### src/rtl/dram_cas_control.sv
// Sequences row hold, column switch and CAS for the slot-3 DRAM bank after each RAS fall; RAS-only refresh.
// Latency: ncas falls ROW_HOLD+CAS_DELAY clk after the synchronized RAS fall; inputs cross 2 sync flops plus 1 edge detector flop.
// Backpressure: none; a RAS fall during precharge is held pending and started as soon as precharge ends.
module dram_cas_control #(
    parameter int ROW_HOLD  = 1,
    parameter int CAS_DELAY = 1,
    parameter int PRECHARGE = 2
) (
    input  logic        clk,
    input  logic        nreset,
    input  logic        nras,
    input  logic        nrfshd,
    input  logic        nwr,
    input  logic [15:0] a,
    output logic [7:0]  ma,
    output logic        col_sel,
    output logic        ncas,
    output logic        nwe,
    output logic        busy
);

    typedef enum logic [2:0] {
        IDLE, ROW, COL, CAS, REFRESH, PRE
    } state_t;

    localparam logic [2:0] ROW_LOAD = 3'(ROW_HOLD - 1);
    localparam logic [2:0] CAS_LOAD = 3'(CAS_DELAY - 1);
    localparam logic [2:0] PRE_LOAD = 3'(PRECHARGE - 1);

    state_t     state;
    logic [2:0] cnt;
    logic       pending;
    logic       pend_rf;

    logic ras_s1, ras_s2, ras_d;
    logic rf_s1, rf_s2;
    logic wr_s1, wr_s2;

    logic ras_fall;
    logic ras_rise;

    assign ras_fall = !ras_s2 && ras_d;
    assign ras_rise = ras_s2 && !ras_d;
    assign ma       = col_sel ? a[15:8] : a[7:0];

    always_ff @(posedge clk or negedge nreset) begin
        if (!nreset) begin
            ras_s1 <= 1'b1;
            ras_s2 <= 1'b1;
            ras_d  <= 1'b1;
            rf_s1  <= 1'b1;
            rf_s2  <= 1'b1;
            wr_s1  <= 1'b1;
            wr_s2  <= 1'b1;
        end else begin
            ras_s1 <= nras;
            ras_s2 <= ras_s1;
            ras_d  <= ras_s2;
            rf_s1  <= nrfshd;
            rf_s2  <= rf_s1;
            wr_s1  <= nwr;
            wr_s2  <= wr_s1;
        end
    end

    always_ff @(posedge clk or negedge nreset) begin
        if (!nreset) begin
            state   <= IDLE;
            cnt     <= 3'd0;
            pending <= 1'b0;
            pend_rf <= 1'b1;
            col_sel <= 1'b0;
            ncas    <= 1'b1;
            nwe     <= 1'b1;
            busy    <= 1'b0;
        end else begin
            case (state)
                IDLE: begin
                    if (ras_fall) begin
                        state <= rf_s2 ? ROW : REFRESH;
                        cnt   <= ROW_LOAD;
                        busy  <= 1'b1;
                    end
                end
                ROW: begin
                    if (ras_rise) begin
                        state   <= PRE;
                        cnt     <= PRE_LOAD;
                        col_sel <= 1'b0;
                        ncas    <= 1'b1;
                        nwe     <= 1'b1;
                    end else if (cnt == 3'd0) begin
                        state   <= COL;
                        cnt     <= CAS_LOAD;
                        col_sel <= 1'b1;
                        nwe     <= wr_s2;
                    end else begin
                        cnt <= cnt - 3'd1;
                    end
                end
                COL: begin
                    if (ras_rise) begin
                        state   <= PRE;
                        cnt     <= PRE_LOAD;
                        col_sel <= 1'b0;
                        ncas    <= 1'b1;
                        nwe     <= 1'b1;
                    end else begin
                        nwe <= wr_s2;
                        if (cnt == 3'd0) begin
                            state <= CAS;
                            ncas  <= 1'b0;
                        end else begin
                            cnt <= cnt - 3'd1;
                        end
                    end
                end
                CAS: begin
                    if (ras_rise) begin
                        state   <= PRE;
                        cnt     <= PRE_LOAD;
                        col_sel <= 1'b0;
                        ncas    <= 1'b1;
                        nwe     <= 1'b1;
                    end else begin
                        nwe <= wr_s2;
                    end
                end
                REFRESH: begin
                    if (ras_rise) begin
                        state <= PRE;
                        cnt   <= PRE_LOAD;
                    end
                end
                PRE: begin
                    if (cnt == 3'd0) begin
                        // A fall seen while precharging (or on this very edge) starts straight away
                        if (pending || ras_fall) begin
                            state   <= (pending ? pend_rf : rf_s2) ? ROW : REFRESH;
                            cnt     <= ROW_LOAD;
                            pending <= 1'b0;
                        end else begin
                            state <= IDLE;
                            busy  <= 1'b0;
                        end
                    end else begin
                        cnt <= cnt - 3'd1;
                        if (ras_fall) begin
                            pending <= 1'b1;
                            pend_rf <= rf_s2;
                        end
                    end
                end
                default: begin
                    state   <= IDLE;
                    col_sel <= 1'b0;
                    ncas    <= 1'b1;
                    nwe     <= 1'b1;
                    busy    <= 1'b0;
                end
            endcase
        end
    end

endmodule

### config.mk
export PLATFORM = ihp-sg13g2
export DESIGN_NAME = dram_cas_control
export DESIGN_NICKNAME = d
export VERILOG_FILES = /design/src/rtl/dram_cas_control.sv
export SDC_FILE = /design/constraint.sdc
export NUM_CORES = 1
export LEC_CHECK = 0
export BUFFER_PORTS_ARGS = -buffer_cell sg13g2_buf_4
export CORE_AREA = 18 18 81 84
export DETAILED_ROUTE_END_ITERATION = 10
export DIE_AREA = 0 0 99 102
export PLACE_DENSITY = 0.82
export SYNTH_ARGS = -nofsm -noshare
export SYNTH_HDL_FRONTEND = slang
export SYNTH_SLANG_ARGS = --single-unit
### constraint.sdc
create_clock -name clk -period 2.75 [get_ports clk]
set_input_delay 0.275 -clock clk [delete_from_list [all_inputs] [get_ports clk]]
set_output_delay 0.275 -clock clk [all_outputs]
set_load 0.1 [all_outputs]
==> results of run 1 <==
-- stage by stage --
stage / instances / hold WS (ns) / utilization / instance area, um2 / power [mW]
after CTS: 169 / 0.193 / 0.633 / 2540 / 1.32
after floorplan: 127 / 0.184 / - / 2010 / 1.06
after global placement: 163 / 0.185 / 0.620 / 2490 / 1.20
after detailed placement: 163 / 0.184 / 0.620 / 2490 / 1.23
final: 169 / 0.196 / 0.633 / 2540 / 1.32
after global routing: 169 / 0.175 / 0.633 / 2540 / 1.40
-- final cells by class --
cell class	count	share of cell area
repair buffers	40	0.206
flip-flops and latches	19	0.367
clock buffers	5	0.0179
inverters	13	0.0279
multi-input cells	91	0.379
clock inverters	1	0.00215
-- cells in the mapped netlist --
cell type,instances
buf_8,1
nand3_1,5
a22oi_1,7
nor3_1,3
a21oi_1,8
and2_1,3
and3_1,1
nand3b_1,1
inv_1,13
buf_2,2
nor2b_1,4
mux2_1,10
a221oi_1,3
dfrbpq_1,19
nor3_2,1
nor2_1,10
nand2b_2,1
nor4_1,2
or2_1,2
or3_2,1
nor2b_2,1
a21o_1,3
buf_1,1
nand4_1,1
nand2_1,6
o21ai_1,14
nand2b_1,4
-- power by group through the flow --
stage                     sequential [mW]  clock [mW]  combinational [mW]
after global placement              0.524           0               0.679
final                               0.522      0.0935               0.707
after floorplan                     0.546           0               0.514
after CTS                           0.521      0.0974               0.703
after global routing                0.529       0.109               0.758
after detailed placement            0.527           0               0.699
-- cell usage in the layout (no fill, tap or decap), types with 2 or more instances in the layout --
master and count:
or2_1 2, and2_1 3, o21ai_1 14, a22oi_1 7, buf_1 8, nand2_1 6, buf_4 32, nor4_1 2
dfrbpq_1 19, nand2b_1 4, nor2b_1 4, a221oi_1 3, mux2_1 10, a21o_1 3, nand3_1 5, buf_2 5
nor3_1 3, nor2_1 10, inv_1 14, a21oi_1 8
-- layer usage --
metal | share of wire | GRT usage | vias up
Metal5 | 0.0024 | 0 | -
Metal4 | 0.078 | 0.00282 | 2
Metal3 | 0.45 | 0.0881 | 55
Metal2 | 0.47 | 0.159 | 470
Metal1 | - | - | 547
-- kinds of logic after synthesis --
group	after synthesis	synth area share
AND/OR/NAND/NOR	46	0.210
flip-flops	19	0.463
buffers and inverters	17	0.0595
AO/OA/AOI/OAI	35	0.178
multiplexers	10	0.0902
-- worst min-delay path by stage --
| stage | startpoint | endpoint | depth (start not counted) | slack (ns) |
|---|---|---|---|---|
| after global routing | nwr | wr_s1 | 2 | 0.18 |
| final | ras_s1 | ras_s2 | 0 | 0.20 |
| after CTS | wr_s1 | wr_s2 | 0 | 0.19 |
| after global placement | wr_s1 | wr_s2 | 0 | 0.18 |
| after detailed placement | wr_s1 | wr_s2 | 0 | 0.18 |
| after floorplan | ras_s1 | ras_s2 | 0 | 0.18 |
==> reports/metrics.cfg, run 1 <==
[finish]
multi_input_area_um2=962
layout-drive-gt1-share=0.243
syn_to_final_growth_pct=26.1
fillers=192
num_antenna_cells=0
top_regs=cnt: 3 flops, state: 3 flops
ff_latch_area_um2=931
nets=191

[worst_setup_path]
cp.required_ns=2.82
critPathCaptureType=flip-flop
cp_cell_sequence=buf_1, inv_1, buf_1, nor3_1, a22oi_1, o21ai_1, mux2_1
setup.worst_path.start=state[2]
r2r-start=state[2]
cpLargestDelayFamily=buffers and inverters
path_class=reg -> reg
cp_slowest_stage_delay_ns=0.25
path_buf_inv=3
r2r_end=cnt[0]
cp_slowest_cell=dfrbpq_1
cp-start-kind=flip-flop
crit_top_cell=buf_1
rrSetupSlack_ns=1.41
arrival_ns=1.42
path_max_fanout=8
crit_path_end=cnt[0]
rr_worst_depth=7
worstSetupPathDepth=7

[synth]
synthCells=127
yosys_warnings=1
syn_area_um2=2010
syn_area_per_cell_um2=15.8
yosysSeqAreaShare=0.463
synth_top_area_cell=dfrbpq_1
synth.top_cell.area_share=0.463
ys_ff_latch=19
syn_nets=148
synthTopCellsByArea=dfrbpq_1, mux2_1, o21ai_1
synth_cell_type_count=27

[sta]
min_period_ns=1.34
final-hold-violation-count=0
max_slew_margin=0.899
slew_violations=0
rsz0062_at_grt=false
clock_skew_ns=0.00791
setup_viol=0
timing.final.crit_share=0.489
fmax_ghz=0.744
fanout_violations=0
tns_ns=0
worst_slew_pin_slew_ns=0.253
setup_ws_ns=1.41

[cts]
clkSinkCount=19
cts_tree=done
holdBufCountCts=0
path_clk_slew_ns=0.06
numCtsBuffers=5
post-cts-setup-buffers=0
cts_buffer_depth=2
clk_latency_ns=0.19
cts_max_level=2
cts_root_buf=buf_2
post_cts_resized=0

[die]
die-area_um2=10100
io_pins=33
coreArea_um2=4010
rows=17
die_h_um=102
die_w_um=99
initial_core_util=0.502
taps=0

[routing]
drt-metal2-wl_um=1970
vias_per_cell=6.36
dr_total_vias=1074
routedWlPerCell_um=24.6
route.detailed.drc=0
drtPass1Iterations=4
ant_nets=0
drtIter0Drc=87
routed-wl-metal4_um=322
drt_wl_total_um=4150
wl_metal3_um=1850

[global_route]
grt_pass1_vias=1014
grt_pass1_wl_um=6630
overflow=0
grt_usage=0.0607
grt_start_max_net_pins=9
antenna_found_initial=0

[power]
p_clk_frac=0.071
p_int_mw=0.762
seq_power_share=0.395
sw_frac_of_total=0.424
power.leakage_nw=112
switching_power_mw=0.561
ir_worst_vdd_mv=3.22
p_per_area_nw_per_um2=522
p_comb_frac=0.535

[worst_hold_path]
hold_path.class=reg -> reg

[run_status]
outcome=completed

[place]
place_congestion=0.458
dp_hpwl_um=3410
dp_slack_ns=1.46
port_buffers=32

[run]
cap_violations=0

Power figures use the tool's default switching activity.
==> inputs of run 2 (changes only) <==
==> constraint.sdc (replaced) <==
create_clock -name clk -period 1.24 [get_ports clk]
set_input_delay 0.124 -clock clk [delete_from_list [all_inputs] [get_ports clk]]
set_output_delay 0.124 -clock clk [all_outputs]
set_load 0.1 [all_outputs]
==> run 2 against run 1 <==
  * Via count increased by 0.93%
  * Critical endpoint is now ma[4]
  * Final area increased by 1.6%
  * Die area unchanged
  * Sequential share of layout area decreased by 0.57 points
  * Total power increased by 120%
  * Critical path depth decreased by 4
  * Register-to-register slack got worse by 1.3 ns
  * Final cell count increased by 1.8%
  * First-iteration DRC count increased by 2.3%
  * Setup slack got worse by 1.3 ns
==> reports/metrics.cfg, run 2 (same netlist as run 1, synthesis figures left out) <==
[routing]
routedWlPerCell_um=24.1  ; -1.9%
drtPass1Iterations=4  ; unchanged
drt-metal2-wl_um=2120  ; +7.7%
ant_nets=0  ; unchanged
dr_total_vias=1084  ; +0.93%
wl_metal3_um=1850  ; +0.22%
drt_wl_total_um=4140  ; -0.19%
routed-wl-metal4_um=158  ; -51%
vias_per_cell=6.30  ; -0.83%
route.detailed.drc=0  ; unchanged
drtIter0Drc=89  ; +2.3%

[place]
port_buffers=32  ; unchanged
place_congestion=0.471  ; +2.9%
dp_hpwl_um=3440  ; +0.86%
place_inst=166  ; +1.8%

[sta]
final-hold-violation-count=0  ; unchanged
worst_slew_pin_slew_ns=0.243  ; -0.0100 ns
clock_skew_ns=0.0102  ; +0.00228 ns
max_slew_margin=0.903  ; +0.00399
timing.final.crit_share=0.907
setup_viol=0  ; unchanged
tns_ns=0  ; unchanged
slew_violations=0  ; unchanged
fmax_ghz=0.889
fanout_violations=0  ; unchanged
rsz0062_at_grt=false
min_period_ns=1.12

[cts]
cts_max_level=2  ; unchanged
numCtsBuffers=5  ; unchanged
cts_buffer_depth=2  ; unchanged
cts_tree=done
clkSinkCount=19  ; unchanged
clk_latency_ns=0.20  ; about the same
path_clk_slew_ns=0.06  ; about the same
post-cts-setup-buffers=0  ; unchanged
holdBufCountCts=0  ; unchanged
post_cts_resized=0  ; unchanged
cts_root_buf=buf_2

[power]
ir_worst_vdd_mv=6.62  ; +110%
p_per_area_nw_per_um2=1150  ; +120%
power.leakage_nw=111  ; -0.89%

[run_status]
outcome=completed

[finish]
num_antenna_cells=0  ; unchanged
top_regs=cnt: 3 flops, state: 3 flops
layout_commonest_cell=buf_4
post-route-util=0.643  ; +0.00996
nets=194  ; +1.6%
ff_latch_area_um2=931  ; unchanged
syn_to_final_growth_pct=28.0
stdcell_count=172  ; +1.8%
multi_input_area_um2=976  ; +1.5%
fillers=191  ; -0.52%
layout-drive-gt1-share=0.297  ; +0.0539
mostFrequentLayoutCells=buf_4, dfrbpq_1, inv_1, o21ai_1, nor2_1

[die]
initial_core_util=0.502  ; unchanged
io_pins=33  ; unchanged
die-area_um2=10100  ; unchanged
die_w_um=99  ; unchanged
rows=17  ; unchanged
taps=0  ; unchanged
coreArea_um2=4010  ; unchanged
die_h_um=102  ; unchanged

[worst_setup_path]
cp.required_ns=1.12  ; -1.70 ns
path_max_fanout=8  ; unchanged
rr_worst_depth=5  ; -2
arrival_ns=1.00  ; -0.42 ns
r2r-start=state[0]
r2r_end=state[2]
path_class=reg -> out
cp-start-kind=flip-flop
critPathCaptureType=primary output
rrSetupSlack_ns=0.13  ; -1.28 ns

[run]
cap_violations=0  ; unchanged

[global_route]
grt_start_max_net_pins=9  ; unchanged
grt_usage=0.0608  ; +0.000104
grt_pass1_vias=1068  ; +5.3%
antenna_found_initial=0  ; unchanged
grt_pass1_wl_um=6660  ; +0.44%
overflow=0  ; unchanged

[worst_hold_path]
hold_path.class=in -> reg
holdCritStartpoint=nras
min_to=ras_s1
holdPathStages=2  ; +2

run 2: through the flow:
stage	hold slack, ns	cell area (um2)	setup WS (ns)	total power, mW
floorplan	0.175	2030	0.0445	2.37
global placement	0.186	2520	0.171	2.72
detailed placement	0.185	2520	0.138	2.75
CTS	0.0432	2570	0.0839	2.97
global route	0.0253	2580	0.00994	3.14
finish	0.0472	2580	0.115	2.97
run 2: metal layers:
layer / share of wire / up-vias / track usage
Metal3: 0.45 / 41 / 0.0907
Metal1: - / 552 / -
Metal4: 0.038 / 2 / 0
Metal2: 0.51 / 489 / 0.159
Metal5: 0.0022 / - / 0
run 2: worst max-delay path, cell delays in order (launching register included):
cell and delay, ns:
dfrbpq_1 0.30, buf_1 0.17, mux2_2 0.20, buf_4 0.14
run 2: how the worst max path moves through the flow:
stage	startpoint	to	slack, ns	cells past startpoint
final	col_sel	ma[4]	0.12	3
after global placement	state[0]	state[2]	0.17	5
after global routing	state[0]	state[2]	0.01	6
after floorplan	col_sel	ma[0]	0.04	2
after detailed placement	state[0]	state[2]	0.14	6
after CTS	state[0]	state[2]	0.08	6
run 2: power by group:
| group | internal, mW | switching, mW |
|---|---|---|
| Sequential | 1.05 | 0.125 |
| Clock | 0.0827 | 0.136 |
| Combinational | 0.596 | 0.987 |
| Total | 1.72 | 1.25 |
run 2: area by class of cell:
| class | count | area share |
|---|---|---|
| Clock buffer | 5 | 0.0176 |
| Clock inverter | 1 | 0.00211 |
| Inverter | 13 | 0.0275 |
| Timing Repair Buffer | 43 | 0.213 |
| Sequential cell | 19 | 0.361 |
| Multi-Input combinational cell | 91 | 0.379 |
==> inputs of run 3 (changes only) <==
--- a/config.mk
+++ b/config.mk
@@ -9,7 +9,9 @@
 export CORE_AREA = 18 18 81 84
 export DETAILED_ROUTE_END_ITERATION = 10
 export DIE_AREA = 0 0 99 102
-export PLACE_DENSITY = 0.82
+export GPL_TIMING_DRIVEN = 0
+export MAX_ROUTING_LAYER = Metal4
+export PLACE_DENSITY = 0.76
 export SYNTH_ARGS = -nofsm -noshare
 export SYNTH_HDL_FRONTEND = slang
 export SYNTH_SLANG_ARGS = --single-unit
==> run 3 against run 2 <==
  * Setup slack worse by 0.014 ns
  * Critical path depth is 2 higher
  * Sequential cell count stayed put
  * Non-clock buffer count is 2 higher
  * Sequential power is 3% lower
  * Critical path type is now reg -> reg
  * Largest cell class unchanged
==> reports/metrics.cfg, run 3 (same netlist as run 1, synthesis figures left out) <==
[worst_setup_path]
cp.required_ns=1.32  ; +0.20 ns
path_class=reg -> reg
rr_worst_depth=5  ; unchanged
cp-start-kind=flip-flop
path_max_fanout=7  ; -1
arrival_ns=1.22  ; +0.22 ns
critPathCaptureType=flip-flop

[routing]
ant_nets=0  ; unchanged
drtPass1Iterations=4  ; unchanged
drt-metal2-wl_um=2010  ; -5.1%
dr_total_vias=1099  ; +1.4%
vias_per_cell=6.32  ; +0.22%
drtIter0Drc=98  ; +10%
drt_wl_total_um=4150  ; about the same
routedWlPerCell_um=23.8  ; -1.1%
route.detailed.drc=0  ; unchanged
wl_metal3_um=1950  ; +4.9%
routed-wl-metal4_um=187  ; +18%

[sta]
fanout_violations=0  ; unchanged
timing.final.crit_share=0.918  ; +0.0113
max_slew_margin=0.896  ; -0.00695
clock_skew_ns=0.00744  ; -0.00275 ns
worst_slew_pin_slew_ns=0.260  ; +0.0174 ns
final-hold-violation-count=0  ; unchanged
slew_violations=0  ; unchanged
setup_viol=0  ; unchanged
holdWs_ns=0.0491  ; +0.00188 ns
fmax_ghz=0.878  ; -1.2%
min_period_ns=1.14  ; +0.0140 ns

[run_status]
outcome=completed

[finish]
mostFrequentLayoutCells=buf_4, dfrbpq_1, inv_1, o21ai_1
nets=196  ; +1.0%
syn_to_final_growth_pct=30.2
layout_commonest_cell=buf_4
num_antenna_cells=0  ; unchanged
fillers=187  ; -2.1%
post-route-util=0.653  ; +0.0109
top_regs=cnt: 3 flops, state: 3 flops
multi_input_area_um2=983  ; +0.74%
layout-drive-gt1-share=0.322  ; +0.0253
ff_latch_area_um2=931  ; unchanged

[cts]
holdBufCountCts=0  ; unchanged
cts_root_buf=buf_2
cts_buffer_depth=2  ; unchanged
path_clk_slew_ns=0.06  ; about the same
cts_max_level=2  ; unchanged
cts_tree=done
clk_latency_ns=0.19  ; about the same
post-cts-setup-buffers=0  ; unchanged
numCtsBuffers=5  ; unchanged
clkSinkCount=19  ; unchanged

[worst_hold_path]
holdPathStages=2  ; unchanged
hold_path.class=in -> reg

[place]
place_congestion=0.560  ; +19%
port_buffers=32  ; unchanged
dp_hpwl_um=3360  ; -2.5%

[global_route]
grt_start_max_net_pins=9  ; unchanged
antenna_found_initial=0  ; unchanged
overflow=0  ; unchanged
grt_pass1_vias=1044  ; -2.2%
grt_usage=0.0837  ; +0.0229
grt_pass1_wl_um=6760  ; +1.5%

[die]
die_h_um=102  ; unchanged
die_w_um=99  ; unchanged
taps=0  ; unchanged
initial_core_util=0.502  ; unchanged
die-area_um2=10100  ; unchanged
io_pins=33  ; unchanged
coreArea_um2=4010  ; unchanged
rows=17  ; unchanged

[power]
power_mw=3.02  ; +1.7%
ir_worst_vdd_mv=7.13  ; +7.8%
p_per_area_nw_per_um2=1150  ; about the same
power.leakage_nw=109  ; -1.8%

[run]
cap_violations=0  ; unchanged

run 3: cell types whose count changed in the layout (fill, tap and decap cells not counted):
cell	previous run	this run
nor3_2	1	2
nor3_1	3	2
buf_2	7	10
buf_1	9	7
buf_8	0	1
run 3: layout make-up:
type | count | area share
Multi-Input combinational cell | 91 | 0.375
Sequential cell | 19 | 0.355
Timing Repair Buffer | 41 | 0.204
Inverter | 13 | 0.0270
Buffer | 4 | 0.0187
Clock buffer | 5 | 0.0173
Clock inverter | 1 | 0.00208
run 3: power by group:
part	internal (mW)	switching, mW
clock network	0.0826	0.131
registers	1.04	0.0850
logic	0.638	1.04
total	1.77	1.26
run 3: final timing paths:
kind	start	to	slack, ns
max in group asynchronous	nreset	ras_s1	0.60
min	nwr	wr_s1	0.05
max reg2reg	cnt[0]	state[0]	0.10
max	cnt[0]	state[0]	0.10
min in group asynchronous	nreset	state[2]	0.10
min reg2reg	rf_s1	rf_s2	0.20
run 3: metrics by stage:
stage | setup WS [ns] | setup TNS [ns] | std cells | area (um2)
6_report | 0.101 | 0 | 174 | 2620
5_1_grt | -0.00186 | -0.00186 | 174 | 2620
4_1_cts | 0.0361 | 0 | 174 | 2610
3_5_place_dp | 0.0862 | 0 | 168 | 2560
3_3_place_gp | 0.150 | 0 | 159 | 2490
2_1_floorplan | 0.0445 | 0 | 127 | 2030
run 3: worst max-delay path, cell delays in order (launching register included):
cell      delay (ns)
dfrbpq_1        0.25
nor3_2          0.24
a22oi_1         0.12
or2_1           0.15
a221oi_1        0.17
a21o_1          0.10
run 3: layer usage:
layer,GRT usage,share of wire,up-vias
Metal5,-,0,-
Metal4,0,0.045,0
Metal3,0.0933,0.47,44
Metal2,0.155,0.49,500
Metal1,-,-,555
run 3: repair_timing:
action	CTS	global route
setup endpoints to repair	0	9
resized for setup	0	4
hold endpoints to repair	0	0
